==> src/rtl/seg7_frame_decoder.sv <==
// seg7_frame_decoder
//   Turns a stream of active-low seven-segment patterns (bit6 = a .. bit0 = g),
//   most significant digit first, back into a binary value.
//   A beat flagged last closes the frame. The block then presents the value,
//   the number of digits it accumulated and an error flag until the consumer
//   takes the result.
//   Optional feature macro: SEG7_BLANK_SKIP_EN. When it is defined, the blank
//   pattern 1111111 is accepted as a no-op beat instead of an invalid pattern.
module seg7_frame_decoder #(
    parameter int MAX_DIGITS = 3,   // maximum decimal digits per frame
    parameter int OUT_W      = 10   // 2**OUT_W must exceed 10**MAX_DIGITS - 1
) (
    input  logic             clk_i,
    input  logic             rst_i,
    input  logic             seg_valid_i,
    output logic             seg_ready_o,
    input  logic [6:0]       seg_data_i,
    input  logic             seg_last_i,
    output logic             res_valid_o,
    input  logic             res_ready_i,
    output logic [OUT_W-1:0] res_value_o,
    output logic [3:0]       res_digits_o,
    output logic             res_err_o
);

    // Four spare bits cover the x10 + d growth before truncation.
    localparam int         ACC_W   = OUT_W + 4;
    localparam logic [3:0] MAX_CNT = 4'(MAX_DIGITS);

    typedef enum logic {
        ST_COLLECT = 1'b0,
        ST_RESULT  = 1'b1
    } state_t;

    state_t             state_q, state_d;
    logic [OUT_W-1:0]   acc_q, acc_d;
    logic [3:0]         cnt_q, cnt_d;
    logic               err_q, err_d;

    logic               pat_is_digit;
    logic               pat_is_blank;
    logic [3:0]         pat_digit;
    logic [ACC_W-1:0]   acc_ext;
    logic [ACC_W-1:0]   acc_mac;
    logic               beat_acc;
    logic               res_fire;

    // Pattern decode: active-low segment code to digit value plus a validity flag.
    always_comb begin
        pat_is_digit = 1'b1;
        pat_digit    = 4'd0;
        case (seg_data_i)
            7'b0000001: pat_digit = 4'd0;
            7'b1001111: pat_digit = 4'd1;
            7'b0010010: pat_digit = 4'd2;
            7'b0000110: pat_digit = 4'd3;
            7'b1001100: pat_digit = 4'd4;
            7'b0100100: pat_digit = 4'd5;
            7'b0100000: pat_digit = 4'd6;
            7'b0001111: pat_digit = 4'd7;
            7'b0000000: pat_digit = 4'd8;
            7'b0000100: pat_digit = 4'd9;
            default:    pat_is_digit = 1'b0;
        endcase
    end

`ifdef SEG7_BLANK_SKIP_EN
    // A fully dark digit is a blanked leading zero: accepted, but a no-op.
    assign pat_is_blank = (seg_data_i == 7'b1111111);
`else
    // Blank is just another pattern outside the table and flags an error.
    assign pat_is_blank = 1'b0;
`endif

    // acc*10 + d computed wide as (acc<<3) + (acc<<1) + d, then truncated.
    assign acc_ext = {4'b0000, acc_q};
    assign acc_mac = (acc_ext << 3) + (acc_ext << 1) + {{(ACC_W-4){1'b0}}, pat_digit};

    // Handshake qualifiers for both sides.
    assign beat_acc = seg_valid_i & seg_ready_o;
    assign res_fire = res_valid_o & res_ready_i;

    // State register.
    always_ff @(posedge clk_i or posedge rst_i) begin
        if (rst_i) state_q <= ST_COLLECT;
        else       state_q <= state_d;
    end

    // Next-state: the last accepted beat closes the frame and the result handshake reopens it.
    always_comb begin
        state_d = state_q;
        case (state_q)
            ST_COLLECT: if (beat_acc && seg_last_i) state_d = ST_RESULT;
            ST_RESULT:  if (res_ready_i)            state_d = ST_COLLECT;
            default:                                state_d = ST_COLLECT;
        endcase
    end

    // Outputs: pure state decode, so res_ready has no combinational path to seg_ready.
    always_comb begin
        seg_ready_o = (state_q == ST_COLLECT);
        res_valid_o = (state_q == ST_RESULT);
    end

    // Accumulator next-state. Overflow digits and bad patterns only raise err.
    always_comb begin
        acc_d = acc_q;
        cnt_d = cnt_q;
        err_d = err_q;
        if (beat_acc && !pat_is_blank) begin
            if (!pat_is_digit) begin
                err_d = 1'b1;
            end else if (cnt_q < MAX_CNT) begin
                acc_d = OUT_W'(acc_mac);
                cnt_d = cnt_q + 4'd1;
            end else begin
                err_d = 1'b1;
            end
        end
        if (res_fire) begin
            acc_d = '0;
            cnt_d = 4'd0;
            err_d = 1'b0;
        end
    end

    // Accumulator registers. Reset drops any partial frame.
    always_ff @(posedge clk_i or posedge rst_i) begin
        if (rst_i) begin
            acc_q <= '0;
            cnt_q <= 4'd0;
            err_q <= 1'b0;
        end else begin
            acc_q <= acc_d;
            cnt_q <= cnt_d;
            err_q <= err_d;
        end
    end

    // The result fields are the live accumulator, which holds still while in RESULT.
    assign res_value_o  = acc_q;
    assign res_digits_o = cnt_q;
    assign res_err_o    = err_q;

endmodule

==> config.mk <==
export PLATFORM = ihp-sg13g2
export DESIGN_NAME = seg7_frame_decoder
export DESIGN_NICKNAME = d
export VERILOG_FILES = /design/src/rtl/seg7_frame_decoder.sv
export SDC_FILE = /design/constraint.sdc
export NUM_CORES = 1
export LEC_CHECK = 0
export BUFFER_PORTS_ARGS = -buffer_cell sg13g2_buf_2
export CORE_MARGIN = 24
export CORE_UTILIZATION = 50
export CTS_BUF_LIST = sg13g2_buf_8
export DETAILED_ROUTE_END_ITERATION = 6
export PLACE_DENSITY = 0.69
export SYNTH_ARGS = -nofsm -noshare
export SYNTH_HDL_FRONTEND = slang
export SYNTH_SLANG_ARGS = --single-unit
==> constraint.sdc <==
create_clock -name clk_i -period 2.9 [get_ports clk_i]
set_clock_uncertainty 0.05 [all_clocks]
set_input_delay 0.29 -clock clk_i [delete_from_list [all_inputs] [get_ports clk_i]]
set_output_delay 0.29 -clock clk_i [all_outputs]
set_load 0.1 [all_outputs]
### Word level (Yosys, flattened, before mapping)

Index checks and enable logic that the tools add are counted.

| word-level totals | value |
|---|---|
| bits in registers | 16 |
| bits of input ports | 12 |
| output and inout bits | 17 |
| word-level logic and storage cells | 46 |

| cells by class | value |
|---|---|
| add/sub/neg operators | 3 |
| magnitude comparators | 1 |
| eq/ne operators | 10 |
| multiplexer cells | 17 |
| bitwise gates (word level) | 3 |
| reduce and logical (&&, ||, !) cells | 8 |

Operators by type and width:

| kind | number |
|---|---|
| 10-bit two-way mux | 4 |
| 4-bit one-hot mux with 9 select lines | 1 |
| 4-bit two-way mux | 4 |
| 7-bit by 3-bit equality test with 1-bit output, second input constant | 2 |
| 7-bit by 6-bit equality test with 1-bit output, second input constant | 2 |
| 7-bit equality test, second input constant | 2 |
| 10-bit adder | 1 |
| 10-bit by 4-bit adder with 10-bit output | 1 |
| 10-bit OR reduction | 1 |
| 7-bit by 1-bit equality test with 1-bit output, second input constant | 1 |
| 7-bit by 4-bit equality test with 1-bit output, second input constant | 1 |
| 7-bit by 5-bit equality test with 1-bit output, second input constant | 1 |
| 7-bit zero test | 1 |
| 1-bit two-way mux | 7 |
| 2-bit nonzero test | 3 |
| 4-bit by 1-bit adder with 4-bit output, second input constant | 1 |
| 4-bit by 2-bit < comparator with 1-bit output, second input constant | 1 |
| 3-bit inequality test, second input constant | 1 |
| 3-bit AND reduction | 1 |
| 1-bit bitwise AND | 2 |
| 1-bit one-hot mux with 2 select lines | 1 |
| 2-bit AND reduction | 1 |
| 1-bit logical AND | 1 |
| 1-bit inverter | 1 |

### Logic depth before layout (Yosys ltp)

Gate-level depths: netlist of the first run.

| logic depth | value |
|---|---|
| word-level depth | 7 |
| gate-level depth with buffers | 9 |
| mapped depth without buffers | 8 |

### Least setup slack after synthesis of the first run

No wires, ideal clock.

| timing | value |
|---|---|
| path kind | register to register |
| start point | register acc_q[2] (netlist: res_value_o[2]) |
| end point | register acc_q[7] (netlist: res_value_o[7]) |
| library setup time | 128 ps |
| arrival time | 1523 ps |
| required time | 2722 ps |
| setup slack | 1199 ps |
| cell stages (with the launch flop) | 9 |
| buffers on the path | 1 |
| clock period less this slack | 1701 ps |
| cells stage by stage | dfrbpq_1 buf_1 xnor2_1 xnor2_1 or2_1 a21o_1 nand4_1 mux2_1 nand3_1 |

| between the ends | value |
|---|---|
| word-level cells in the longest chain between the ends | 6 |

RTL lines:

| element | RTL line | RTL |
|---|---|---|
| start: declaration | 36 | `logic [OUT_W-1:0] acc_q, acc_d;` |
| start signal: assignment | 130 | `acc_q <= '0;` |
| start signal: assignment | 134 | `acc_q <= acc_d;` |
| 10-bit adder | 77 | `assign acc_mac = (acc_ext << 3) + (acc_ext << 1) + {{(ACC_W-4){1'b0}}, pat_digit};` |
| 10-bit by 4-bit adder with 10-bit output | 77 |  |
| 10-bit two-way mux | 113 | `end else if (cnt_q < MAX_CNT) begin` |
| 10-bit two-way mux | 111 | `if (!pat_is_digit) begin` |
| 10-bit two-way mux | 110 | `if (beat_acc && !pat_is_blank) begin` |
| 10-bit two-way mux | 120 | `if (res_fire) begin` |

No other way between the ends. The select of a mux whose other input is x is not followed.
A chain may end at the register's enable or synchronous reset.

### Worst setup path after layout of the first run

| timing | value |
|---|---|
| start point | input seg_data_i[3] |
| end point | register acc_q[6] (netlist: res_value_o[6]) |

| between the ends | value |
|---|---|
| word-level cells in the longest chain between the ends | 7 |
| elaborated cells on any way between the ends | 20 |
| those cells by class | add/sub: 1; eq/ne: 9; mux: 6; reduce/logical: 4 |

RTL lines:

| element | RTL line | RTL |
|---|---|---|
| start: declaration | 17 | `input logic [6:0] seg_data_i,` |
| 7-bit by 3-bit equality test with 1-bit output, or another cell as far along | 52 | `case (seg_data_i)` |
| 4-bit one-hot mux with 9 select lines | 52 |  |
| 10-bit by 4-bit adder with 10-bit output | 77 |  |
| 10-bit two-way mux | 113 |  |
| 10-bit two-way mux | 111 |  |
| 10-bit two-way mux | 110 |  |
| 10-bit two-way mux | 120 |  |

Parallel ways exist; a longest one is shown, timed or not. The select of a mux whose other input is x is not followed.

==> run_results.csv, run 1 <==
group,metric,value,unit
floorplan,start_util,54.0,%
sta,setup_tns,0,ns
floorplan,io_pins,29,
yosys,synth.ff_latch_count,16,
flow_run,maxCapViolCount,0,
sta,post-route-period-util,73.1,%
outcome,outcome,"finished clean",
sta,grt_setup_unrepaired,"no",
worst_hold_path,hp-class,"flip-flop to flip-flop",
global_route,antenna_found_initial,0,
yosys,yosys-top-cells-count,"nand3_1 (25), o21ai_1 (20), dfrbpq_1 (16)",
placed_design,gp_congestion,0.484,
power,p_int,460,µW
power,p_leak,0.131,µW
cells_and_area,final.fill_count,292,
floorplan,dieArea,14800,µm²
worst_setup_path,cp-start-kind,"primary input",
yosys,syn_area_per_cell,13.0,µm²
power,p_total,591,µW
yosys,synth_fp_nets,220,
sta,fanout_violations,0,
sta,setup_viol,0,
cells_and_area,antenna_cells,0,
clock_network,cts_hold_buf,0,
placed_design,hpwl,4790,µm
yosys,syn_inst,208,
clock_network,clk_pin_slew,0.02,ns
route,route.detailed.drc,0,
clock_network,ctsResizeCount,0,
yosys,synth.most_common_cell,"nand3_1",
floorplan,rows,18,
power,seq_power_share,53.3,%
sta,slew_headroom,83.4,%
yosys,synth_ff_type,"dfrbpq_1",
route,routedWlPerCell,24.4,µm
floorplan,core-area,5000,µm²
clock_network,cts_tree,"built",
power,swShare,22.1,%
global_route,grt_max_degree,9,
cells_and_area,fin_nets,260,
clock_network,clk_path_buf_depth,2,
yosys,synth_top_area_share,29.1,%
global_route,grt_pass1_vias,1606,
yosys,synth-warning-count,1,
global_route,grt_pass1_wl,9880,µm
worst_setup_path,crit_fanout,8,
sta,hold_violations,0,
power,p_comb_share,15.4,%
yosys,ys_seq_area_share,29.1,%
worst_setup_path,critical_path_required,2.85,ns
clock_network,cts_root_buf,"buf_8",
floorplan,die_w,121,µm
worst_setup_path,endpoint_kind,"flip-flop",
placed_design,numPortBuffers,28,
worst_setup_path,cp.arrival,2.07,ns
clock_network,clk_latency,0.14,ns
clock_network,h-tree-depth,2,
route,via_per_inst,6.77,
power,ir_drop,4.07,mV
global_route,grt.total_usage,5.98,%
floorplan,n_tap_cell,0,
route,drtPass1Iterations,4,
sta,worstMarginPinSlew,0.416,ns
yosys,ys_types,33,
cells_and_area,syn_to_final_growth,14.7,%
power,clkPwrFrac,31.3,%
route,ant_nets,0,
route,wl,6010,µm
power,power_switching,130,µW
clock_network,cts_sinks,16,
power,powerDensity,191,nW/µm²
sta,drv_slew,0,
clock_network,cts_setup_buffers,0,
clock_network,numCtsBuffers,5,
yosys,syn-cell-area,2700,µm²
worst_setup_path,path_class,"primary input to flip-flop",
global_route,globalRoute.totalOverflow,0,
sta,fmax,472,MHz
yosys,yosys-top-cells-area,"dfrbpq_1 (29%), nand3_1 (8.4%), o21ai_1 (6.7%), xnor2_1 (4.8%), nand2b_1 (4.4%)",
sta,final.min_clock_period,2.12,ns
yosys,synth_top_area_cell,"dfrbpq_1",
route,num_vias,1665,
cells_and_area,drive_above_1_share,15.9,%
floorplan,die_y,121,µm
route,drt_iter0_drc,161,
## registers in the layout, summed over array words and instances, names as in the netlist
signal,count
res_err_o,1
res_digits_o,4
res_value_o,10
res_valid_o,1
## placed cells by master, fill, tap and decap left out
cell	synthesis	routed
and4_1	2	2
xnor2_1	9	9
nand4_1	2	2
buf_1	8	16
a21oi_1	12	12
nand3_1	25	25
or4_1	1	1
nand2_2	1	1
nand3b_1	4	4
mux2_1	2	2
inv_1	10	10
nand2_1	15	15
a21o_1	4	4
a22oi_1	5	5
and3_1	3	3
buf_2	2	28
o21ai_1	20	20
a221oi_1	6	6
and3_2	1	1
dfrbpq_1	16	16
nor2_1	7	7
and2_1	7	7
or3_1	2	2
nor4_2	2	2
buf_8	0	5
or2_1	5	5
nor2b_2	1	1
nor3_2	1	1
nor3_1	6	6
xor2_1	7	7
nor4_1	1	1
nand2b_1	13	13
nor2b_1	7	7
## logic make-up (layout without fill, tap and decap cells)
group                  Yosys count  in the layout  synth area share, %
AO/OA/AOI/OAI                   47             47                 17.9
XOR/XNOR                        16             16                 8.61
buffers and inverters           21             59                 5.38
flip-flops                      16             16                 29.1
multiplexers                     2              2                 1.35
AND/OR/NAND/NOR                106            106                 37.7
## path summary, 6_finish.rpt
kind,from,endpoint,slack (ns),cells past startpoint
hold reg to reg,res_digits_o[2],res_digits_o[2],0.24,1
hold / removal,res_digits_o[2],res_digits_o[2],0.24,1
min in group asynchronous,rst_i,res_valid_o,0.33,2
setup / recovery,seg_data_i[3],res_value_o[6],0.78,11
max in group asynchronous,rst_i,res_value_o[4],2.19,3
setup reg to reg,res_value_o[3],res_value_o[9],1.21,10
## layer usage
metal / wire, µm / global-route usage (%)
Metal3: 2520 / 8.89
Metal2: 3150 / 15.9
Metal4: 338 / 0
Metal5: 3 / 0
## layout make-up
cell class / instances / area, µm² / area share (%)
clock buffers: 5 / 118 / 3.81
inverters: 10 / 54.4 / 1.76
multi-input cells: 171 / 1770 / 57.2
flip-flops and latches: 16 / 784 / 25.3
repair buffers: 44 / 370 / 12.0
## power groups by stage
| stage | clock network [µW] | logic, µW | registers [µW] |
|---|---|---|---|
| CTS | 187 | 91.2 | 315 |
| global route | 197 | 97.1 | 316 |
| detailed placement | 0 | 90.7 | 317 |
| finish | 185 | 90.9 | 315 |
| floorplan | 0 | 35.6 | 345 |
| global placement | 0 | 88.8 | 317 |
## through the flow
step	std cells	hold WS (ns)	setup WS [ns]	utilization (%)	area [µm²]
finish	246	0.237	0.781	61.9	3100
detailed placement	241	0.233	0.665	59.6	2980
global route	246	0.256	0.627	61.9	3100
global placement	241	0.229	0.794	59.6	2980
floorplan	208	0.361	1.20	-	2700
CTS	246	0.239	0.815	61.9	3100
## worst max-delay path, cell delays in order
cell and delay, ns:
buf_2 0.07, buf_1 0.17, nand2b_1 0.12, o21ai_1 0.08
a221oi_1 0.34, a221oi_1 0.31, nand2_2 0.14, buf_1 0.19
buf_1 0.20, nand3_1 0.11, o21ai_1 0.06
Power figures use the tool's default switching activity.
==> run 2, diff against run 1 <==
--- a/config.mk
+++ b/config.mk
@@ -10,7 +10,7 @@
 export CORE_UTILIZATION = 50
 export CTS_BUF_LIST = sg13g2_buf_8
 export DETAILED_ROUTE_END_ITERATION = 6
-export PLACE_DENSITY = 0.69
+export PLACE_DENSITY = 0.72
 export SYNTH_ARGS = -nofsm -noshare
 export SYNTH_HDL_FRONTEND = slang
 export SYNTH_SLANG_ARGS = --single-unit
==> constraint.sdc (replaced) <==
create_clock -name clk_i -period 1.9 [get_ports clk_i]
set_clock_uncertainty 0.05 [all_clocks]
set_input_delay 0.19 -clock clk_i [delete_from_list [all_inputs] [get_ports clk_i]]
set_output_delay 0.19 -clock clk_i [all_outputs]
set_load 0.1 [all_outputs]
==> run 2 against run 1 <==
  * Cell count rose by 0.41%
  * Wire length rose by 1.3%
  * Sequential power rose by 52%
  * Cell area rose by 0.82%
  * Worst hold slack got worse by 0.039 ns
  * Non-clock buffer count rose by 1
  * Sequential cell count did not move
  * Critical endpoint unchanged
  * Largest cell class unchanged
  * Largest power group unchanged
==> run_results.csv, run 2 (same netlist as run 1, synthesis figures left out) <==
group,metric,value,unit
power,ir_drop,5.66,mV
clock_network,cts_tree,"built",
route,drt_iter0_drc,156,
sta,setup_viol,0,
power,p_leak,0.132,µW
cells_and_area,drive_above_1_share,16.6,%
clock_network,ctsResizeCount,0,
cells_and_area,largest_register_ffs,10,
worst_setup_path,cp-start-kind,"primary input",
clock_network,clk_latency,0.14,ns
clock_network,cts_hold_buf,0,
floorplan,die_y,121,µm
outcome,outcome,"finished clean",
clock_network,cts_root_buf,"buf_8",
global_route,grt.total_usage,5.90,%
route,wl,6090,µm
worst_hold_path,hp-class,"primary input to flip-flop",
route,routedWlPerCell,24.6,µm
sta,worstMarginPinSlew,0.363,ns
clock_network,cts_sinks,16,
worst_setup_path,crit_end,"res_value_o[6]",
worst_setup_path,cp.arrival,1.59,ns
clock_network,numCtsBuffers,5,
sta,grt_setup_unrepaired,"no",
placed_design,placed_cell_area,3000,µm²
cells_and_area,syn_to_final_growth,15.7,%
power,p_comb_share,15.3,%
worst_setup_path,r2r-start,"res_value_o[5]",
clock_network,h-tree-depth,2,
floorplan,start_util,54.0,%
worst_setup_path,cp_num_cells,9,
sta,post-route-period-util,86.2,%
floorplan,dieArea,14800,µm²
worst_setup_path,path_class,"primary input to flip-flop",
sta,slew_headroom,85.5,%
global_route,grt_max_degree,9,
placed_design,gp_congestion,0.481,
route,route.detailed.drc,0,
route,drtPass1Iterations,4,
sta,hold_violations,0,
global_route,antenna_found_initial,0,
worst_setup_path,critPathLaunch,"seg_data_i[5]",
cells_and_area,fin_nets,261,
power,power_switching,200,µW
worst_setup_path,path_cells,"buf_2, nand3b_1, o21ai_1, a221oi_1, a21oi_1, o21ai_1, nand4_1, xnor2_1, o21ai_1",
worst_setup_path,rrSetupSlack,0.41,ns
cells_and_area,mostFrequentLayoutCells,"buf_2 (29), nand3_1 (25), o21ai_1 (20), dfrbpq_1 (16)",
placed_design,dp.cells,242,
cells_and_area,utilization,62.5,%
route,via_per_inst,6.70,
worst_setup_path,crit_top_cell,"o21ai_1",
worst_setup_path,r2r_end,"res_value_o[9]",
global_route,grt_pass1_vias,1569,
floorplan,n_tap_cell,0,
cells_and_area,antenna_cells,0,
worst_setup_path,endpoint_kind,"flip-flop",
clock_network,clk_pin_slew,0.02,ns
floorplan,die_w,121,µm
worst_setup_path,cp_top_family,"compound AO/OA/AOI/OAI gates",
worst_setup_path,r2r_cells,8,
power,powerDensity,290,nW/µm²
floorplan,io_pins,29,
sta,final.min_clock_period,1.64,ns
sta,fmax,611,MHz
route,num_vias,1654,
worst_setup_path,critPathBufInv,1,
power,swShare,22.2,%
route,ant_nets,0,
cells_and_area,fin_area,3120,µm²
power,clkPwrFrac,31.5,%
floorplan,core-area,5000,µm²
worst_setup_path,critical_path_required,1.85,ns
sta,fanout_violations,0,
sta,setup_tns,0,ns
worst_hold_path,min-delay-start,"seg_last_i",
placed_design,numPortBuffers,28,
floorplan,rows,18,
sta,drv_slew,0,
global_route,grt_pass1_wl,9660,µm
clock_network,cts_setup_buffers,0,
worst_setup_path,cpMaxStageDelayCell,"a221oi_1",
worst_setup_path,cpPeakStageDelay,0.34,ns
placed_design,hpwl,4870,µm
cells_and_area,fin_cells,247,
global_route,globalRoute.totalOverflow,0,
clock_network,clk_path_buf_depth,2,
power,p_int,703,µW
flow_run,maxCapViolCount,0,
power,seq_power_share,53.1,%
worst_setup_path,crit_fanout,8,
cells_and_area,mostFrequentLayoutCell,"buf_2",
[run 2: layout make-up]
class,instances,area (µm²)
multi-input cells,171,1770
flip-flops and latches,16,784
clock buffers,5,118
repair buffers,45,396
inverters,10,54.4
fillers,279,1880
[run 2: per-stage QoR]
stage	hold slack (ns)	total power, µW	setup WS [ns]
2_1_floorplan	0.261	581	0.199
3_3_place_gp	0.236	620	0.190
3_5_place_dp	0.241	623	0.117
4_1_cts	0.193	908	0.266
5_1_grt	0.215	928	0.106
6_report	0.198	904	0.263
[run 2: worst min path at each step]
| stage | to | slack [ns] | cells after the start |
|---|---|---|---|
| after global routing | res_valid_o | 0.22 | 3 |
| final | res_valid_o | 0.20 | 3 |
| after CTS | res_valid_o | 0.19 | 3 |
| after detailed placement | res_digits_o[3] | 0.24 | 1 |
| after floorplan | res_valid_o | 0.26 | 2 |
| after global placement | res_digits_o[3] | 0.24 | 1 |
[run 2: power groups by stage]
stage | Combinational [µW] | Sequential [µW] | Clock (µW)
after detailed placement | 139 | 484 | 0
after global routing | 149 | 481 | 298
after CTS | 140 | 480 | 287
after global placement | 137 | 483 | 0
final | 139 | 480 | 285
after floorplan | 54.3 | 527 | 0
[run 2: per-layer routing]
layer | routed length [µm] | part of all wire, % | GRT usage (%)
Metal2 | 3280 | 54 | 15.9
Metal3 | 2520 | 41 | 8.49
Metal4 | 275 | 4.5 | 0.162
Metal5 | 6 | 0.099 | 0
[run 2: worst min-delay path: cells and delay by family]
| kind | cells | cell delay (ns) |
|---|---|---|
| buf+inv | 2 | 0.08 |
| compound gates | 1 | 0.05 |
